<file path="config.mk">
export PLATFORM = asap7
export DESIGN_NAME = switch_debouncer
export DESIGN_NICKNAME = d
export VERILOG_FILES = /design/src/rtl/switch_debouncer.sv
export SDC_FILE = /design/constraint.sdc
export NUM_CORES = 1
export LEC_CHECK = 0
export BUFFER_PORTS_ARGS = -buffer_cell BUFx2_ASAP7_75t_R
export CAP_MARGIN = 20
export CORE_MARGIN = 0.75
export CORE_UTILIZATION = 38
export CORNER = WC
export CTS_CLUSTER_SIZE = 8
export DETAILED_ROUTE_END_ITERATION = 12
export GPL_TIMING_DRIVEN = 0
export PLACE_DENSITY = 0.64
export SETUP_SLACK_MARGIN = 10.0
export SLEW_MARGIN = 20
export SYNTH_ARGS = -nofsm -noshare
export SYNTH_HDL_FRONTEND = slang
export SYNTH_SLANG_ARGS = --single-unit
</file>
<file path="constraint.sdc">
# times in ps, capacitances in fF
create_clock -name clk -period 610 [get_ports clk]
set_clock_uncertainty 20 [all_clocks]
set_input_delay 61 -clock clk [delete_from_list [all_inputs] [get_ports clk]]
set_output_delay 61 -clock clk [all_outputs]
set_load 2 [all_outputs]
</file>
<file path="src/rtl/switch_debouncer.sv">
// Per-bit synchroniser, stability-counter debouncer and edge detector for board switches and buttons.
// Each bit must hold a new level for CNT_MAX consecutive cycles at the synchroniser output before sw_db follows.
module switch_debouncer #(
  parameter int WIDTH       = 16,
  parameter int SYNC_STAGES = 2,
  parameter int CNT_MAX     = 1000000,
  parameter int CNT_W       = $clog2(CNT_MAX)
) (
  input  logic             clk,
  input  logic             rst,
  input  logic [WIDTH-1:0] sw_raw,
  output logic [WIDTH-1:0] sw_db,
  output logic [WIDTH-1:0] rise,
  output logic [WIDTH-1:0] fall,
  output logic             changed
);

  localparam logic [CNT_W-1:0] CNT_LAST = CNT_W'(CNT_MAX - 1);

  logic [WIDTH-1:0] sync_q [SYNC_STAGES];
  logic [WIDTH-1:0] sync;
  logic [CNT_W-1:0] cnt [WIDTH];
  logic [WIDTH-1:0] accept;

  // Plain flop chain: no logic between stages so each stage gets a full cycle to resolve.
  always_ff @(posedge clk) begin
    if (rst) begin
      for (int s = 0; s < SYNC_STAGES; s++) begin
        sync_q[s] <= '0;
      end
    end else begin
      sync_q[0] <= sw_raw;
      for (int s = 1; s < SYNC_STAGES; s++) begin
        sync_q[s] <= sync_q[s-1];
      end
    end
  end

  assign sync = sync_q[SYNC_STAGES-1];

  always_comb begin
    accept = '0;
    for (int i = 0; i < WIDTH; i++) begin
      accept[i] = (sync[i] != sw_db[i]) && (cnt[i] == CNT_LAST);
    end
  end

  // Any return to the accepted level restarts the count, so partial counts never accumulate.
  always_ff @(posedge clk) begin
    if (rst) begin
      for (int i = 0; i < WIDTH; i++) begin
        cnt[i] <= '0;
      end
    end else begin
      for (int i = 0; i < WIDTH; i++) begin
        if ((sync[i] == sw_db[i]) || accept[i]) begin
          cnt[i] <= '0;
        end else begin
          cnt[i] <= cnt[i] + 1'b1;
        end
      end
    end
  end

  always_ff @(posedge clk) begin
    if (rst) begin
      sw_db   <= '0;
      rise    <= '0;
      fall    <= '0;
      changed <= 1'b0;
    end else begin
      sw_db   <= (sw_db & ~accept) | (sync & accept);
      rise    <= accept & sync;
      fall    <= accept & ~sync;
      changed <= |accept;
    end
  end

endmodule

</file>
<file path="asap7_excerpts/config.mk">
# Some lines of asap7/config.mk
# A value set with ?= is a default, which the design's own settings replace.
export DONT_USE_CELLS          = *x1p*_ASAP7* *xp*_ASAP7*
export DONT_USE_CELLS          += SDF* ICG*
export IO_PLACER_H             ?= M4
export IO_PLACER_V             ?= M5
export PLACE_DENSITY ?= 0.60
export MIN_ROUTING_LAYER       ?= M2
export MIN_CLK_ROUTING_LAYER   ?= M4
export MAX_ROUTING_LAYER       ?= M7
</file>
<file path="asap7_excerpts/tech.lef">
# Some lines of asap7/lef/asap7_tech_1x_201209.lef
LAYER M1
  TYPE ROUTING ;
  DIRECTION VERTICAL ;
  PITCH 0.036 ;
  WIDTH 0.018 ;
END M1
LAYER M2
  TYPE ROUTING ;
  DIRECTION HORIZONTAL ;
  WIDTH 0.018 ;
  PITCH 0.045 0.036 ;
END M2
LAYER M3
  TYPE ROUTING ;
  DIRECTION VERTICAL ;
  PITCH 0.036 ;
  WIDTH 0.018 ;
END M3
LAYER M4
  TYPE ROUTING ;
  DIRECTION HORIZONTAL ;
  PITCH 0.048 ;
  WIDTH 0.024 ;
END M4
LAYER M5
  TYPE ROUTING ;
  DIRECTION VERTICAL ;
  PITCH 0.048 ;
  WIDTH 0.024 ;
END M5
LAYER M6
  TYPE ROUTING ;
  DIRECTION HORIZONTAL ;
  PITCH 0.064 ;
  WIDTH 0.032 ;
END M6
LAYER M7
  TYPE ROUTING ;
  DIRECTION VERTICAL ;
  PITCH 0.064 ;
  WIDTH 0.032 ;
  TYPE ROUTING ;
  DIRECTION VERTICAL ;
END M7
# Some lines of asap7/lef/asap7sc7p5t_28_R_1x_220121a.lef
SITE asap7sc7p5t
  CLASS CORE ;
  SIZE 0.054 BY 0.270 ;
END asap7sc7p5t
</file>
<file path="asap7_excerpts/setRC.tcl">
# Some lines of asap7/setRC.tcl
# Resistance in kohm and capacitance in fF, per um of wire. Final timing uses extracted values instead.
set_layer_rc -layer M2 -resistance 4.62311E-02 -capacitance 1.84542E-01
set_layer_rc -layer M3 -resistance 3.63251E-02 -capacitance 1.53955E-01
set_layer_rc -layer M4 -resistance 2.03083E-02 -capacitance 1.89434E-01
set_layer_rc -layer M5 -resistance 1.93005E-02 -capacitance 1.71593E-01
set_layer_rc -layer M6 -resistance 1.18619E-02 -capacitance 1.76146E-01
set_layer_rc -layer M7 -resistance 1.25311E-02 -capacitance 1.47030E-01
set_wire_rc -signal -resistance 3.23151E-02 -capacitance 1.73323E-01
set_wire_rc -clock -resistance 5.13971E-02 -capacitance 1.44549E-01
</file>
<file path="asap7_excerpts/cells.lib">
/* An excerpt, not the whole library; the values are those that the flow read. Cells: for some kinds
   of gate, the type with the most instances after synthesis of run 1. Some cells of the worst setup
   path after layout of run 1 are included. Some of that path's arcs have their delay table, with
   only the index points near the path's slews and loads. Of an arc's conditions, only those that
   set its delay on the path are kept. Further tables are examples, with their first few index
   points only. All files have the units and conditions of the first. Everything else is left out.
   */
/* asap7/lib/NLDM/asap7sc7p5t_SEQ_RVT_SS_nldm_220123.lib */
library (asap7sc7p5t_SEQ_RVT_SS_nldm_220123) {
  delay_model : table_lookup;
  capacitive_load_unit (1,ff);
  leakage_power_unit : "1pW";
  time_unit : "1ps";
  voltage_unit : "1V";
  nom_temperature : 100;
  nom_voltage : 0.63;
  operating_conditions (PVT_0P63V_100C) {
    process : 1;
    temperature : 100;
    voltage : 0.63;
  }
  lu_table_template (delay_template_7x7) {
    variable_1 : input_net_transition;
    variable_2 : total_output_net_capacitance;
  }
  power_lut_template (passive_power_template_7x1) {
    variable_1 : input_transition_time;
  }
  cell (DFFHQNx1_ASAP7_75t_R) {
    area : 0.2916;
    leakage_power () {
      value : 3148.24;
    }
    pin (QN) {
      direction : output;
      function : "IQN";
      timing () {
        related_pin : "CLK";
        timing_sense : non_unate;
        timing_type : rising_edge;
        cell_fall (delay_template_7x7) {
          index_1 ("5, 10, 20");
          index_2 ("1.44, 2.88, 5.76");
          values ( \
            "77.2515, 90.3294, 109.369", \
            "79.0601, 92.1511, 111.196", \
            "82.6789, 95.7604, 114.813" \
          );
        }
      }
    }
    pin (CLK) {
      direction : input;
      capacitance : 0.446638;
      internal_power () {
        when : "(!D * !QN)";
        fall_power (passive_power_template_7x1) {
          index_1 ("5, 10, 20");
          values ( \
            "0.451302, 0.449199, 0.445102" \
          );
        }
      }
    }
    pin (D) {
      direction : input;
      capacitance : 0.524726;
    }
    ff (IQN,IQNN) {
      clocked_on : "CLK";
      next_state : "!D";
    }
  }
}
/* asap7/lib/NLDM/asap7sc7p5t_SIMPLE_RVT_SS_nldm_211120.lib.gz */
library (asap7sc7p5t_SIMPLE_RVT_SS_nldm_211120) {
  lu_table_template (delay_template_7x7_x1) {
    variable_1 : input_net_transition;
    variable_2 : total_output_net_capacitance;
  }
  power_lut_template (power_template_7x7_x1) {
    variable_1 : input_transition_time;
    variable_2 : total_output_net_capacitance;
  }
  cell (AND2x2_ASAP7_75t_R) {
    area : 0.08748;
    pin (Y) {
      direction : output;
      function : "(A * B)";
      timing () {
        related_pin : "B";
        timing_sense : positive_unate;
        timing_type : combinational;
        cell_rise (delay_template_7x7_x1) {
          index_1 ("10, 20");
          index_2 ("1.44, 2.88");
          values ( \
            "29.6422, 35.3243", \
            "32.8624, 38.5289" \
          );
        }
      }
    }
    pin (A) {
      direction : input;
      capacitance : 0.447496;
    }
    pin (B) {
      direction : input;
      capacitance : 0.490388;
    }
  }
  cell (AND3x1_ASAP7_75t_R) {
    area : 0.08748;
    leakage_power () {
      value : 1507.8;
    }
    pin (Y) {
      direction : output;
      function : "(A * B * C)";
      internal_power () {
        related_pin : "C";
        rise_power (power_template_7x7_x1) {
          index_1 ("5, 10");
          index_2 ("0.72, 1.44, 2.88");
          values ( \
            "0.080771, 0.0837725, 0.0868587", \
            "0.0788434, 0.0817782, 0.0848613" \
          );
        }
      }
    }
    pin (A) {
      direction : input;
      capacitance : 0.548668;
    }
    pin (B) {
      direction : input;
      capacitance : 0.511133;
    }
    pin (C) {
      direction : input;
      capacitance : 0.510343;
    }
  }
  cell (NAND2x1_ASAP7_75t_R) {
    area : 0.08748;
    leakage_power () {
      value : 1019.9;
    }
    pin (Y) {
      direction : output;
      function : "(!A) + (!B)";
    }
    pin (A) {
      direction : input;
      capacitance : 0.924899;
    }
    pin (B) {
      direction : input;
      capacitance : 0.924444;
    }
  }
  cell (OR3x1_ASAP7_75t_R) {
    area : 0.08748;
    leakage_power () {
      value : 1201.74;
    }
    pin (Y) {
      direction : output;
      function : "(A) + (B) + (C)";
    }
    pin (A) {
      direction : input;
      capacitance : 0.549179;
    }
    pin (B) {
      direction : input;
      capacitance : 0.510903;
    }
    pin (C) {
      direction : input;
      capacitance : 0.511424;
    }
  }
  cell (OR5x1_ASAP7_75t_R) {
    area : 0.11664;
    pin (Y) {
      direction : output;
      function : "(A) + (B) + (C) + (D) + (E)";
      timing () {
        related_pin : "E";
        timing_sense : positive_unate;
        timing_type : combinational;
        cell_fall (delay_template_7x7_x1) {
          index_1 ("40, 80");
          index_2 ("0.72, 1.44");
          values ( \
            "76.7967, 83.8743", \
            "81.9727, 89.0235" \
          );
        }
      }
    }
    pin (A) {
      direction : input;
      capacitance : 0.483058;
    }
    pin (B) {
      direction : input;
      capacitance : 0.434739;
    }
    pin (C) {
      direction : input;
      capacitance : 0.433194;
    }
    pin (D) {
      direction : input;
      capacitance : 0.434474;
    }
    pin (E) {
      direction : input;
      capacitance : 0.47167;
    }
  }
  cell (XOR2x2_ASAP7_75t_R) {
    area : 0.16038;
    pin (Y) {
      direction : output;
      function : "(A * !B) + (!A * B)";
      timing () {
        related_pin : "B";
        timing_sense : negative_unate;
        timing_type : combinational;
        when : "A";
        cell_rise (delay_template_7x7_x1) {
          index_1 ("20, 40");
          index_2 ("1.44, 2.88");
          values ( \
            "53.2917, 59.2748", \
            "59.9333, 65.8999" \
          );
        }
      }
    }
    pin (A) {
      direction : input;
      capacitance : 0.847255;
    }
    pin (B) {
      direction : input;
      capacitance : 0.901156;
    }
  }
}
</file>
After elaboration in Yosys (flattened, before gate mapping). Memories as Yosys holds them, arrays and structs flattened. Index checks and enable logic that the tools add are counted.

Flip-flop bits (word level): 49. Memory bits (writable): 352. Input port bits: 18. Memories: 2.

Add/sub/neg operators: 16. Equality and inequality tests: 48. Mux-type cells: 133. Bitwise gates (word level): 40. Reductions and logical operators: 33.

Memories: cnt (words 16, bits a word 20, read ports 16, clocked after Yosys merged registers in 0, wr ports 16, RTL line 22) `logic [CNT_W-1:0] cnt [WIDTH];`; sync_q (words 2, bits a word 16, read ports 2, clocked after Yosys merged registers in 0, wr ports 2, RTL line 20) `logic [WIDTH-1:0] sync_q [SYNC_STAGES];`.

Operator list (count): 2-to-1 mux 20 bit (32); adder 20 x 1 -> 20 bit, second input constant (16); equality test 20 bit, second input constant (16); 2-to-1 mux 1 bit (99); AND 16 bit (3); OR 1 bit (34); 2-to-1 mux 16 bit (2); NOT 16 bit (2); equality test 1 bit (16); logical AND 1 bit (16); logical OR 1 bit (16); != test 1 bit (16); OR 16 bit (1); OR reduction 16 bit (1).

Logic depth before layout (Yosys ltp). Gate-level depths: netlist of run 1.

Depth after elaboration: 8. Depth in mapped cells: 8.

Worst setup path before layout of run 1. No wires, ideal clock.

Kind: reg-to-reg. From: memory cnt[0][20] (netlist name). To: memory cnt[0][37] (netlist name). Library setup time: 28.1 ps. Arrival time: 544.2 ps. Required time: 561.9 ps. Setup slack: 17.7 ps. Stages on the path, launching flop included: 7. Cells stage by stage: DFFHQNx1 -> OR5x1 -> OR5x1 -> OR5x1 -> OR4x1 -> XOR2x2 -> AND2x2.

RTL lines (RTL line): from (decl) (22).

The excerpt's cells in the synthesized netlist of run 1.
Cells by type: DFFHQNx1 (count 401, area of all instances 116.932 µm²); AND3x1 (count 282, area of all instances 24.669 µm²); NAND2x1 (count 210, area of all instances 18.371 µm²); OR3x1 (count 121, area of all instances 10.585 µm²); AND2x2 (count 101, area of all instances 8.835 µm²); XOR2x2 (count 55, area of all instances 8.821 µm²); OR5x1 (count 49, area of all instances 5.715 µm²); other types (22) (count 531, area of all instances 46.846 µm²); total (count 1750, area of all instances 240.774 µm²).

Cell delays on the worst setup path of the routed design of run 1. Loads are pin plus wire capacitance. Wire resistance can move a delay away from a plain table lookup.

Kind: reg-to-reg. Clock arrival at the launching flip-flop: 143.2 ps.

Arc by arc: DFFHQNx1 (pins CLK -> QN, edges rise -> fall, input wire delay 0.0 ps, input transition 15.6 ps, output load 3.91 fF, cell delay 100.9 ps); OR5x1 (pins E -> Y, edges fall -> fall, input wire delay 0.2 ps, input transition 66.4 ps, output load 1.37 fF, cell delay 86.6 ps); OR5x1 (pins D -> Y, edges fall -> fall, input wire delay 0.1 ps, input transition 33.5 ps, output load 3.60 fF, cell delay 97.4 ps); OR5x1 (pins D -> Y, edges fall -> fall, input wire delay 0.7 ps, input transition 58.1 ps, output load 3.16 fF, cell delay 98.3 ps); OR4x1 (pins D -> Y, edges fall -> fall, input wire delay 0.4 ps, input transition 53.0 ps, output load 1.54 fF, cell delay 71.7 ps); XOR2x2 (pins B -> Y, edges fall -> rise, input wire delay 0.1 ps, input transition 31.9 ps, output load 0.71 fF, cell delay 54.2 ps); AND2x2 (pins B -> Y, edges rise -> rise, input wire delay 0.1 ps, input transition 14.8 ps, output load 0.71 fF, cell delay 28.3 ps).

Arrival time: 682.2 ps. Required time: 702.9 ps. Setup slack: 20.8 ps.

==> impl_results.md, run 1 <==
* Share of the yosys chip area belonging to registers at 48.6%
* Main synth FF type: DFFHQNx1
* Pwr dens at 5020 mW/mm^2
* Post-DP HPWL at 2.79 mm
* Max_cap viols at 0
* GRT Total Usage at 6.75%
* Unrepaired setup endpoints after global routing: true
* Die height at 26.7 microns
* Vias in the first global route at 14390
* Hold Fails Final Rpt at 0
* Worst Hold Class: input pin to flip-flop
* First-pass GRT wire length at 6.49 mm
* Peak fanout along the critical path at 5
* Root buffer cell: BUFx8
* GPL Wtd Cong at 0.545
* Number of remaining DRC errors at 0
* # setup viols final at 0
* Commonest non-fill, non-tap cell in the layout: DFFHQNx1
* Worst Tran Pin Value at 141 ps
* Iter 0 DRT Violations at 317
* # nets final at 1967
* Post-route clock period utilization at 96.6%
* H-tree levels at 2
* Critical Path RT at 703 ps
* FMAX at 1700 MHz
* Synthesis Warnings at 1
* Critical-path top delay cell: DFFHQNx1
* Syn avg cell area at 0.138 sq um
* Peak per-stage delay on the critical path at 101 ps
* CTS clk-pin slew, worst paths at 16 ps
* Clk Latency, worst-skew pair at 145 ps
* Top cell by count, worst path: OR5x1
* Via count at 15108
* Critical Path End Type: flip-flop
* Chip Width at 26.7 microns
* Critical path arrival at 682 ps
* Post-synthesis cell count at 1750
* Largest net degree at the start of global routing at 15
* Synth-to-layout area growth at 14.6%
* CTS tree: done
* Slew Limit Fails at 0
* Synth unique cells at 29
* Outcome: complete, no violations
* LEAKAGE at 3640 nW
* Fillers at 2932
* Row cnt at 93
* Buffers on Ports at 66
* Most frequent cells in the layout: DFFHQNx1, AND3x1, NAND2x1, BUFx2, OR3x1
* Clk buf depth at 3
* TritonRoute pass-1 iters at 4
* Slew headroom at 55.8%
* Post-DRT Antenna Nets at 0
* Number of buffers created by CTS at 56
* Initial Util at 38.1%
* Post-Route WL at 3.98 mm
* Clk sinks at 401
* Setup TNS at 0 ps
* Startpoint Class: flip-flop
* Post-layout util at 43.7%
* I/O Pins at 67
* DIE AREA at 711 sq um
* Synth Net Count at 1768
* Share of layout cells above drive strength 1 at 28.8%
* Peak supply drop at 2310 uV
* Critical path type: flip-flop to flip-flop
* Asr flop ratio synth at 0%
* Placeable Area at 632 sq um
* Crit-path cells: OR5x1 -> OR5x1 -> OR5x1 -> OR4x1 -> XOR2x2 -> AND2x2
* Gr ovfl total at 0
* Per-cell routed wire length at 1.82 microns
* Fin crit period at 589 ps
* Post-Syn Area at 241 sq um
* Vias/cell at 6.91
* Yosys reg bits at 401
* Antenna diodes at 0
[layout make-up]
type / count / area, sq um / area share [%]
multi-input cells: 1164 / 114 / 41.2
flip-flops and latches: 401 / 117 / 42.4
plain buffers: 67 / 4.90 / 1.78
well taps: 233 / 6.79 / 2.46
clock inverters: 3 / 0.394 / 0.143
inverters: 118 / 5.16 / 1.87
repair buffers: 141 / 10.3 / 3.73
clock buffers: 58 / 17.6 / 6.39
[cells in the mapped netlist (all sizes together) (27+ instances only)]
| library cell | n | share of area [%] |
|---|---|---|
| NOR2 | 51 | 1.9 |
| AND2 | 101 | 3.7 |
| OR3 | 121 | 4.4 |
| OR5 | 49 | 2.4 |
| DFFHQN | 401 | 49 |
| XOR2 | 55 | 3.7 |
| BUF | 67 | 2.0 |
| INV | 118 | 2.1 |
| AND3 | 283 | 10 |
| AND4 | 37 | 1.6 |
| OR2 | 92 | 3.3 |
| OR4 | 27 | 1.1 |
| NAND2 | 210 | 7.6 |
| OAI21 | 53 | 2.6 |
[sequential cells by signal (all words and copies together), names as in the netlist]
| name | count |
|---|---|
| rise | 16 |
| cnt | 320 |
| changed | 1 |
| sync_q | 32 |
| fall | 16 |
| sw_db | 16 |
[layer usage]
layer	global-route usage [%]	vias to the layer above	routed length, microns
M1	-	6311	-
M2	15.5	8172	1670
M3	13.9	491	1970
M4	1.71	134	221
M5	1.72	0	123
M6	0	0	0
M7	0	-	0
[worst paths after layout]
| path | depth (start not counted) | to | slack, ps | start |
|---|---|---|---|---|
| worst max-delay path | 6 | cnt[0][99] | 21 | cnt[0][80] |
| worst min-delay path | 5 | sync_q[0][11] | 7 | sw_raw[11] |
| worst max register to register | 6 | cnt[0][99] | 21 | cnt[0][80] |
| worst min register to register | 1 | sync_q[0][23] | 39 | sync_q[0][7] |
[where the power goes]
group / internal [mW] / switching [mW]
Sequential: 0.621 / 0.00276
Clock: 0.484 / 0.252
Combinational: 0.0109 / 0.0111
[critical path, delay by kind of cell (launching register included)]
kind | cells | cell delay, ps
XOR/XNOR | 1 | 54
flip-flops | 1 | 101
AND/OR/NAND/NOR | 5 | 382
[cell families after synthesis]
| group | Yosys count | synth area share [%] |
|---|---|---|
| xor gates and xnor gates | 80 | 5.33 |
| AOI/OAI and AO/OA | 87 | 4.20 |
| DFF | 401 | 48.6 |
| buffers and inverters | 185 | 4.18 |
| and+or+nand+nor | 997 | 37.7 |
[metrics by stage]
step           power (mW)  cells  setup slack [ps]  instance area [sq um]  hold slack [ps]
3_3_place_gp        0.660   2049             -6.58                    252             51.7
6_report             1.39   2185              20.8                    276             6.94
4_1_cts              1.40   2168              7.65                    275            0.644
5_1_grt              1.42   2185              7.26                    276           0.0508
3_5_place_dp        0.661   2049             -10.5                    252             52.1
2_1_floorplan       0.655   1750              17.7                    241             50.6
[timing repair]
action / in CTS / in global routing
hold buffers: 53 / 2
setup buffers: 5 / 15
resized for setup: 0 / 1
endpoints found under the hold margin: 16 / 2
endpoints found under the setup margin: 4 / 6
pin swaps: 4 / 6
Power figures use the tool's default switching activity.
==> run 2: changes to the inputs <==
--- a/config.mk
+++ b/config.mk
@@ -7,13 +7,15 @@
 export LEC_CHECK = 0
 export BUFFER_PORTS_ARGS = -buffer_cell BUFx2_ASAP7_75t_R
 export CAP_MARGIN = 20
+export CELL_PAD_IN_SITES_DETAIL_PLACEMENT = 2
+export CELL_PAD_IN_SITES_GLOBAL_PLACEMENT = 2
 export CORE_MARGIN = 0.75
 export CORE_UTILIZATION = 38
 export CORNER = WC
 export CTS_CLUSTER_SIZE = 8
 export DETAILED_ROUTE_END_ITERATION = 12
 export GPL_TIMING_DRIVEN = 0
-export PLACE_DENSITY = 0.64
+export PLACE_DENSITY = 0.83
 export SETUP_SLACK_MARGIN = 10.0
 export SLEW_MARGIN = 20
 export SYNTH_ARGS = -nofsm -noshare
==> impl_results.md, run 2 (synthesized netlist as in run 1, its figures left out) <==
* Reg-to-Reg Start: cnt[1][40]
* Largest register FFs at 320 (unchanged)
* TritonRoute pass-1 iters at 4 (unchanged)
* Startpoint Class: flip-flop
* # setup viols final at 0 (unchanged)
* Final worst slack at 18.3 ps (-2.45 ps)
* Clk Latency, worst-skew pair at 145 ps (about the same)
* H-tree levels at 2 (unchanged)
* Fin crit period at 592 ps (+2.45 ps)
* Largest net degree at the start of global routing at 15 (unchanged)
* Pre-CTS WS at -14.2 ps (-3.76 ps)
* Number of buffers created by CTS at 56 (unchanged)
* Antenna diodes at 0 (unchanged)
* Outcome: complete, no violations
* Largest reg by FF count: cnt
* Fillers at 3620 (+23%)
* Critical Path End Type: flip-flop
* Share of layout cells above drive strength 1 at 29.2% (+0.44 points)
* Per-cell routed wire length at 2.14 microns (+17%)
* Worst Hold Class: input pin to flip-flop
* Commonest non-fill, non-tap cell in the layout: DFFHQNx1
* Chip Width at 26.7 microns (unchanged)
* Post-route clock period utilization at 97.0% (+0.40 points)
* Root buffer cell: BUFx8
* Max_cap viols at 0 (unchanged)
* # nets final at 1980 (+0.66%)
* Placed cell area at 252 sq um (unchanged)
* Clk sinks at 401 (unchanged)
* Area of the multi-input gates at 114 sq um (unchanged)
* Post-DP HPWL at 3.21 mm (+15%)
* Critical path type: flip-flop to flip-flop
* GRT Total Usage at 8.02% (+1.3 points)
* Slew Limit Fails at 0 (unchanged)
* Hold WS at 8.83 ps (+1.89 ps)
* Initial Util at 38.1% (unchanged)
* Post-Route WL at 4.69 mm (+18%)
* Peak supply drop at 2280 uV (-1.4%)
* Peak fanout along the critical path at 7 (+2)
* First-pass GRT wire length at 7.64 mm (+18%)
* Slew headroom at 48.3% (-7.6 points)
* Hold Fails Final Rpt at 0 (unchanged)
* Worst r2r dst: cnt[1][58]
* Largest registers: cnt (320), sync_q (32)
* DIE AREA at 711 sq um (unchanged)
* Setup TNS at 0 ps (unchanged)
* Row cnt at 93 (unchanged)
* Vias in the first global route at 15942 (+11%)
* Buffers on Ports at 66 (unchanged)
* Area occupied by registers at 117 sq um (unchanged)
* Unrepaired setup endpoints after global routing: true
* Critical path arrival at 692 ps (+9 ps)
* Gr ovfl total at 0 (unchanged)
* Post-DRT Antenna Nets at 0 (unchanged)
* CP endpoint: cnt[1][58]
* Reg2reg setup slack at 18 ps (-2 ps)
* CTS tree: done
* Die height at 26.7 microns (unchanged)
* Min-Delay Startpoint: sw_raw[9]
* Worst Setup SP: cnt[1][40]
* Clk buf depth at 3 (unchanged)
* LEAKAGE at 3650 nW (+0.27%)
* I/O Pins at 67 (unchanged)
* Via count at 15295 (+1.2%)
* Post-layout util at 43.8% (+0.14 points)
* Vias/cell at 6.96 (+0.68%)
* FMAX at 1690 MHz (-0.41%)
* Iter 0 DRT Violations at 272 (-14%)
* CTS clk-pin slew, worst paths at 16 ps (about the same)
* Worst Tran Pin Value at 166 ps (+24.2 ps)
* Pwr dens at 5000 mW/mm^2 (-0.51%)
* R2R depth at 7 (+1)
* GPL Wtd Cong at 0.530 (-2.8%)
* Placeable Area at 632 sq um (unchanged)
* Critical Path RT at 710 ps (+7 ps)
* Most frequent cells in the layout: DFFHQNx1, AND3x1, BUFx2, NAND2x1, OR3x1
* Final Cell Area at 277 sq um (+0.31%)
* Synth-to-layout area growth at 14.9%
* Number of remaining DRC errors at 0 (unchanged)
-- run 2: report_power, final --
group          leakage [nW]  internal, mW  switching, mW
clock                   387         0.476          0.256
combinational          2250        0.0115         0.0119
sequential             1010         0.621        0.00275
-- run 2: worst min path at each step --
stage	end	slack (ps)	cells after the start
2_1_floorplan	sync_q[0][0]	51	1
5_1_grt	sync_q[0][9]	0.9	5
3_3_place_gp	sync_q[0][20]	52	1
6_report	sync_q[0][9]	9	5
3_5_place_dp	sync_q[0][27]	53	1
4_1_cts	sync_q[0][9]	0.03	5
-- run 2: worst max-delay path, stage by stage (launching register included) --
cell and delay, ps:
DFFHQNx1 95, OR5x1 84, OR5x1 98, OR5x1 79, BUFx3 39, OR5x1 83, NAND2x1 22, AND3x2 44
-- run 2: per-stage QoR --
stage	std cells	power, mW
CTS	2173	1.39
detailed placement	2049	0.661
finish	2197	1.38
global placement	2049	0.661
global route	2197	1.42
floorplan	1750	0.655
-- run 2: metal layers --
| metal | GRT usage, % | up-vias | wire length (microns) |
|---|---|---|---|
| M1 | - | 6336 | - |
| M4 | 1.83 | 130 | 192 |
| M3 | 18.0 | 300 | 2480 |
| M5 | 1.67 | 0 | 122 |
| M2 | 17.2 | 8529 | 1900 |
| M7 | 0 | - | 0 |
| M6 | 0 | 0 | 0 |
-- run 2: area by class of cell --
class / instances / share of cell area [%]
buffer: 67 / 1.77
clock buffer: 57 / 6.25
clock inverter: 3 / 0.227
inverter: 118 / 1.86
multi-input combinational: 1164 / 41.1
sequential: 401 / 42.3
tap: 233 / 2.45
timing repair buffer: 154 / 4.06
-- run 2: repair_timing --
action                                  in CTS  in global routing
setup buffers                                4                 24
endpoints found under the setup margin       5                  9
gates resized for setup                      0                  1
hold endpoints to repair                    16                  0
cloned                                       0                  0
hold buffers                                60                  0
pin swaps                                    4                  8
==> run 3: changes to the inputs <==
--- a/config.mk
+++ b/config.mk
@@ -7,10 +7,9 @@
 export LEC_CHECK = 0
 export BUFFER_PORTS_ARGS = -buffer_cell BUFx2_ASAP7_75t_R
 export CAP_MARGIN = 20
-export CELL_PAD_IN_SITES_DETAIL_PLACEMENT = 2
-export CELL_PAD_IN_SITES_GLOBAL_PLACEMENT = 2
-export CORE_MARGIN = 0.75
-export CORE_UTILIZATION = 38
+export CELL_PAD_IN_SITES_DETAIL_PLACEMENT = 1
+export CELL_PAD_IN_SITES_GLOBAL_PLACEMENT = 1
+export CORE_UTILIZATION = 45
 export CORNER = WC
 export CTS_CLUSTER_SIZE = 8
 export DETAILED_ROUTE_END_ITERATION = 12
==> impl_results.md, run 3 (synthesized netlist as in run 1, its figures left out) <==
* Vias/cell at 7.17 (+3.0%)
* CTS clk-pin slew, worst paths at 16 ps (about the same)
* Largest register FFs at 320 (unchanged)
* Critical Path End Type: flip-flop
* Share of layout cells above drive strength 1 at 29.1% (-0.087 points)
* Antenna diodes at 0 (unchanged)
* Grt M2 use at 17.0% (-0.15 points)
* Worst Hold Class: input pin to flip-flop
* R2R depth at 6 (-1)
* Total power draw at 1.39 mW (+0.38%)
* Chip Width at 25.1 microns (-5.8%)
* Slew Limit Fails at 0 (unchanged)
* Largest reg by FF count: cnt
* Min-Delay Startpoint: sw_raw[15]
* Fillers at 3351 (-7.4%)
* TritonRoute pass-1 iters at 4 (unchanged)
* CTS tree: done
* Synth-to-layout area growth at 14.2%
* Gr ovfl total at 0 (unchanged)
* Final worst slack at 21.7 ps (+3.38 ps)
* GRT Total Usage at 8.10% (+0.079 points)
* Post-DRT Antenna Nets at 0 (unchanged)
* Clk buf depth at 3 (unchanged)
* Worst r2r dst: cnt[1][159]
* Top cell by count, worst path: OR5x1
* # setup viols final at 0 (unchanged)
* Critical-path top delay cell: OR5x1
* Reg2reg setup slack at 22 ps (+3 ps)
* Placeable Area at 529 sq um (-16%)
* Commonest non-fill, non-tap cell in the layout: DFFHQNx1
* Crit-path cells: OR5x1 -> OR5x1 -> OR5x1 -> OR5x1 -> XOR2x2 -> AND2x2
* Unrepaired setup endpoints after global routing: false
* Peak supply drop at 1710 uV (-25%)
* Worst Tran Pin Value at 140 ps (-25.2 ps)
* Critical path arrival at 689 ps (-2 ps)
* Critical Path RT at 711 ps (about the same)
* # nets final at 1978 (-0.10%)
* FMAX at 1700 MHz (+0.58%)
* Critical path type: flip-flop to flip-flop
* Post-cts resize count at 0 (unchanged)
* Post-route clock period utilization at 96.4% (-0.55 points)
* Post-DP HPWL at 2.94 mm (-8.5%)
* Iter 0 DRT Violations at 285 (+4.8%)
* First-pass GRT wire length at 7.03 mm (-7.9%)
* Grt M3 use at 18.1% (+0.085 points)
* GR peak layer: M3
* Vias in the first global route at 15480 (-2.9%)
* Max_cap viols at 0 (unchanged)
* I/O Pins at 67 (unchanged)
* LEAKAGE at 3660 nW (about the same)
* Initial Util at 45.5% (+7.4 points)
* Hold Fails Final Rpt at 0 (unchanged)
* Buffers on Ports at 66 (unchanged)
* Hold depth at 5 (unchanged)
* Peak fanout along the critical path at 5 (-2)
* Slew headroom at 56.1% (+7.9 points)
* Post-Route WL at 4.31 mm (-8.3%)
* Number of buffers created by CTS at 56 (unchanged)
* DIE AREA at 632 sq um (-11%)
* M4 Use GR at 1.58% (-0.25 points)
* Row cnt at 85 (-8.6%)
* Largest registers: cnt (320), sync_q (32)
* Peak per-stage delay on the critical path at 98 ps (about the same)
* Clk sinks at 401 (unchanged)
* Via count at 15293 (-0.013%)
* Fin crit period at 588 ps (-3.38 ps)
* Reg-to-Reg Start: cnt[1][143]
* Largest net degree at the start of global routing at 15 (unchanged)
* Most frequent cells in the layout: DFFHQNx1, AND3x1, BUFx2, NAND2x1, OR3x1
* Pwr dens at 5050 mW/mm^2 (+1.1%)
* Outcome: complete, no violations
* Pre-CTS WS at -11.6 ps (+2.59 ps)
* H-tree levels at 2 (unchanged)
* Worst Hold Endpoint: sync_q[0][15]
* Per-cell routed wire length at 2.02 microns (-5.5%)
* Root buffer cell: BUFx8
* GPL Wtd Cong at 0.549 (+3.7%)
* Startpoint Class: flip-flop
* Number of remaining DRC errors at 0 (unchanged)
* Clk Latency, worst-skew pair at 147 ps (+2 ps)
* Die height at 25.1 microns (-5.8%)
-- run 3: stage by stage --
| step | util [%] | cells | hold slack, ps | TNS, ps | instance area (sq um) |
|---|---|---|---|---|---|
| 2_1_floorplan | - | 1750 | 50.6 | 0 | 241 |
| 3_3_place_gp | 47.3 | 1986 | 52.0 | -8.79 | 251 |
| 3_5_place_dp | 47.3 | 1986 | 52.5 | -15.6 | 251 |
| 4_1_cts | 51.6 | 2109 | 0.104 | 0 | 273 |
| 5_1_grt | 51.9 | 2133 | 0.323 | 0 | 275 |
| 6_report | 51.9 | 2133 | 8.67 | 0 | 275 |
-- run 3: metal layers --
layer | vias to the layer above | routed length (microns)
M1 | 6333 | -
M2 | 8378 | 1690
M3 | 428 | 2260
M4 | 154 | 208
M5 | 0 | 146
M6 | 0 | 0
M7 | - | 0
-- run 3: area by class of cell --
cell class	instances	area, sq um	area share [%]
plain buffers	67	4.90	1.78
clock buffers	58	17.6	6.41
clock inverters	3	0.394	0.143
inverters	118	5.16	1.88
multi-input cells	1164	114	41.4
flip-flops and latches	401	117	42.5
well taps	170	4.96	1.80
repair buffers	152	11.1	4.04
-- run 3: report_power, final --
| group | total, mW | switching, mW | internal [mW] |
|---|---|---|---|
| Combinational | 0.0252 | 0.0116 | 0.0114 |
| Clock | 0.738 | 0.253 | 0.484 |
| Sequential | 0.625 | 0.00276 | 0.621 |
-- run 3: how the worst max path moves through the flow --
stage          slack (ps)         from           to  cells after the start
4_1_cts                 8   cnt[0][20]   cnt[0][37]                      6
6_report               22  cnt[1][143]  cnt[1][159]                      6
3_5_place_dp          -12   cnt[0][20]   cnt[0][37]                      6
5_1_grt                 9  cnt[1][143]  cnt[1][159]                      6
2_1_floorplan          18   cnt[0][20]   cnt[0][37]                      6
3_3_place_gp           -9   cnt[0][20]   cnt[0][37]                      6
-- run 3: critical path, delay by kind of cell (launching register included) --
kind                      cells  cell delay, ps
and+or+nand+nor               5             403
xor gates and xnor gates      1              55
DFF                           1              87
-- run 3: what timing repair did --
action                                 CTS  global route
pin swaps                                5             7
hold buffers                            57             3
setup buffers                            5            21
setup endpoints to repair                5             6
endpoints found under the hold margin   16             3
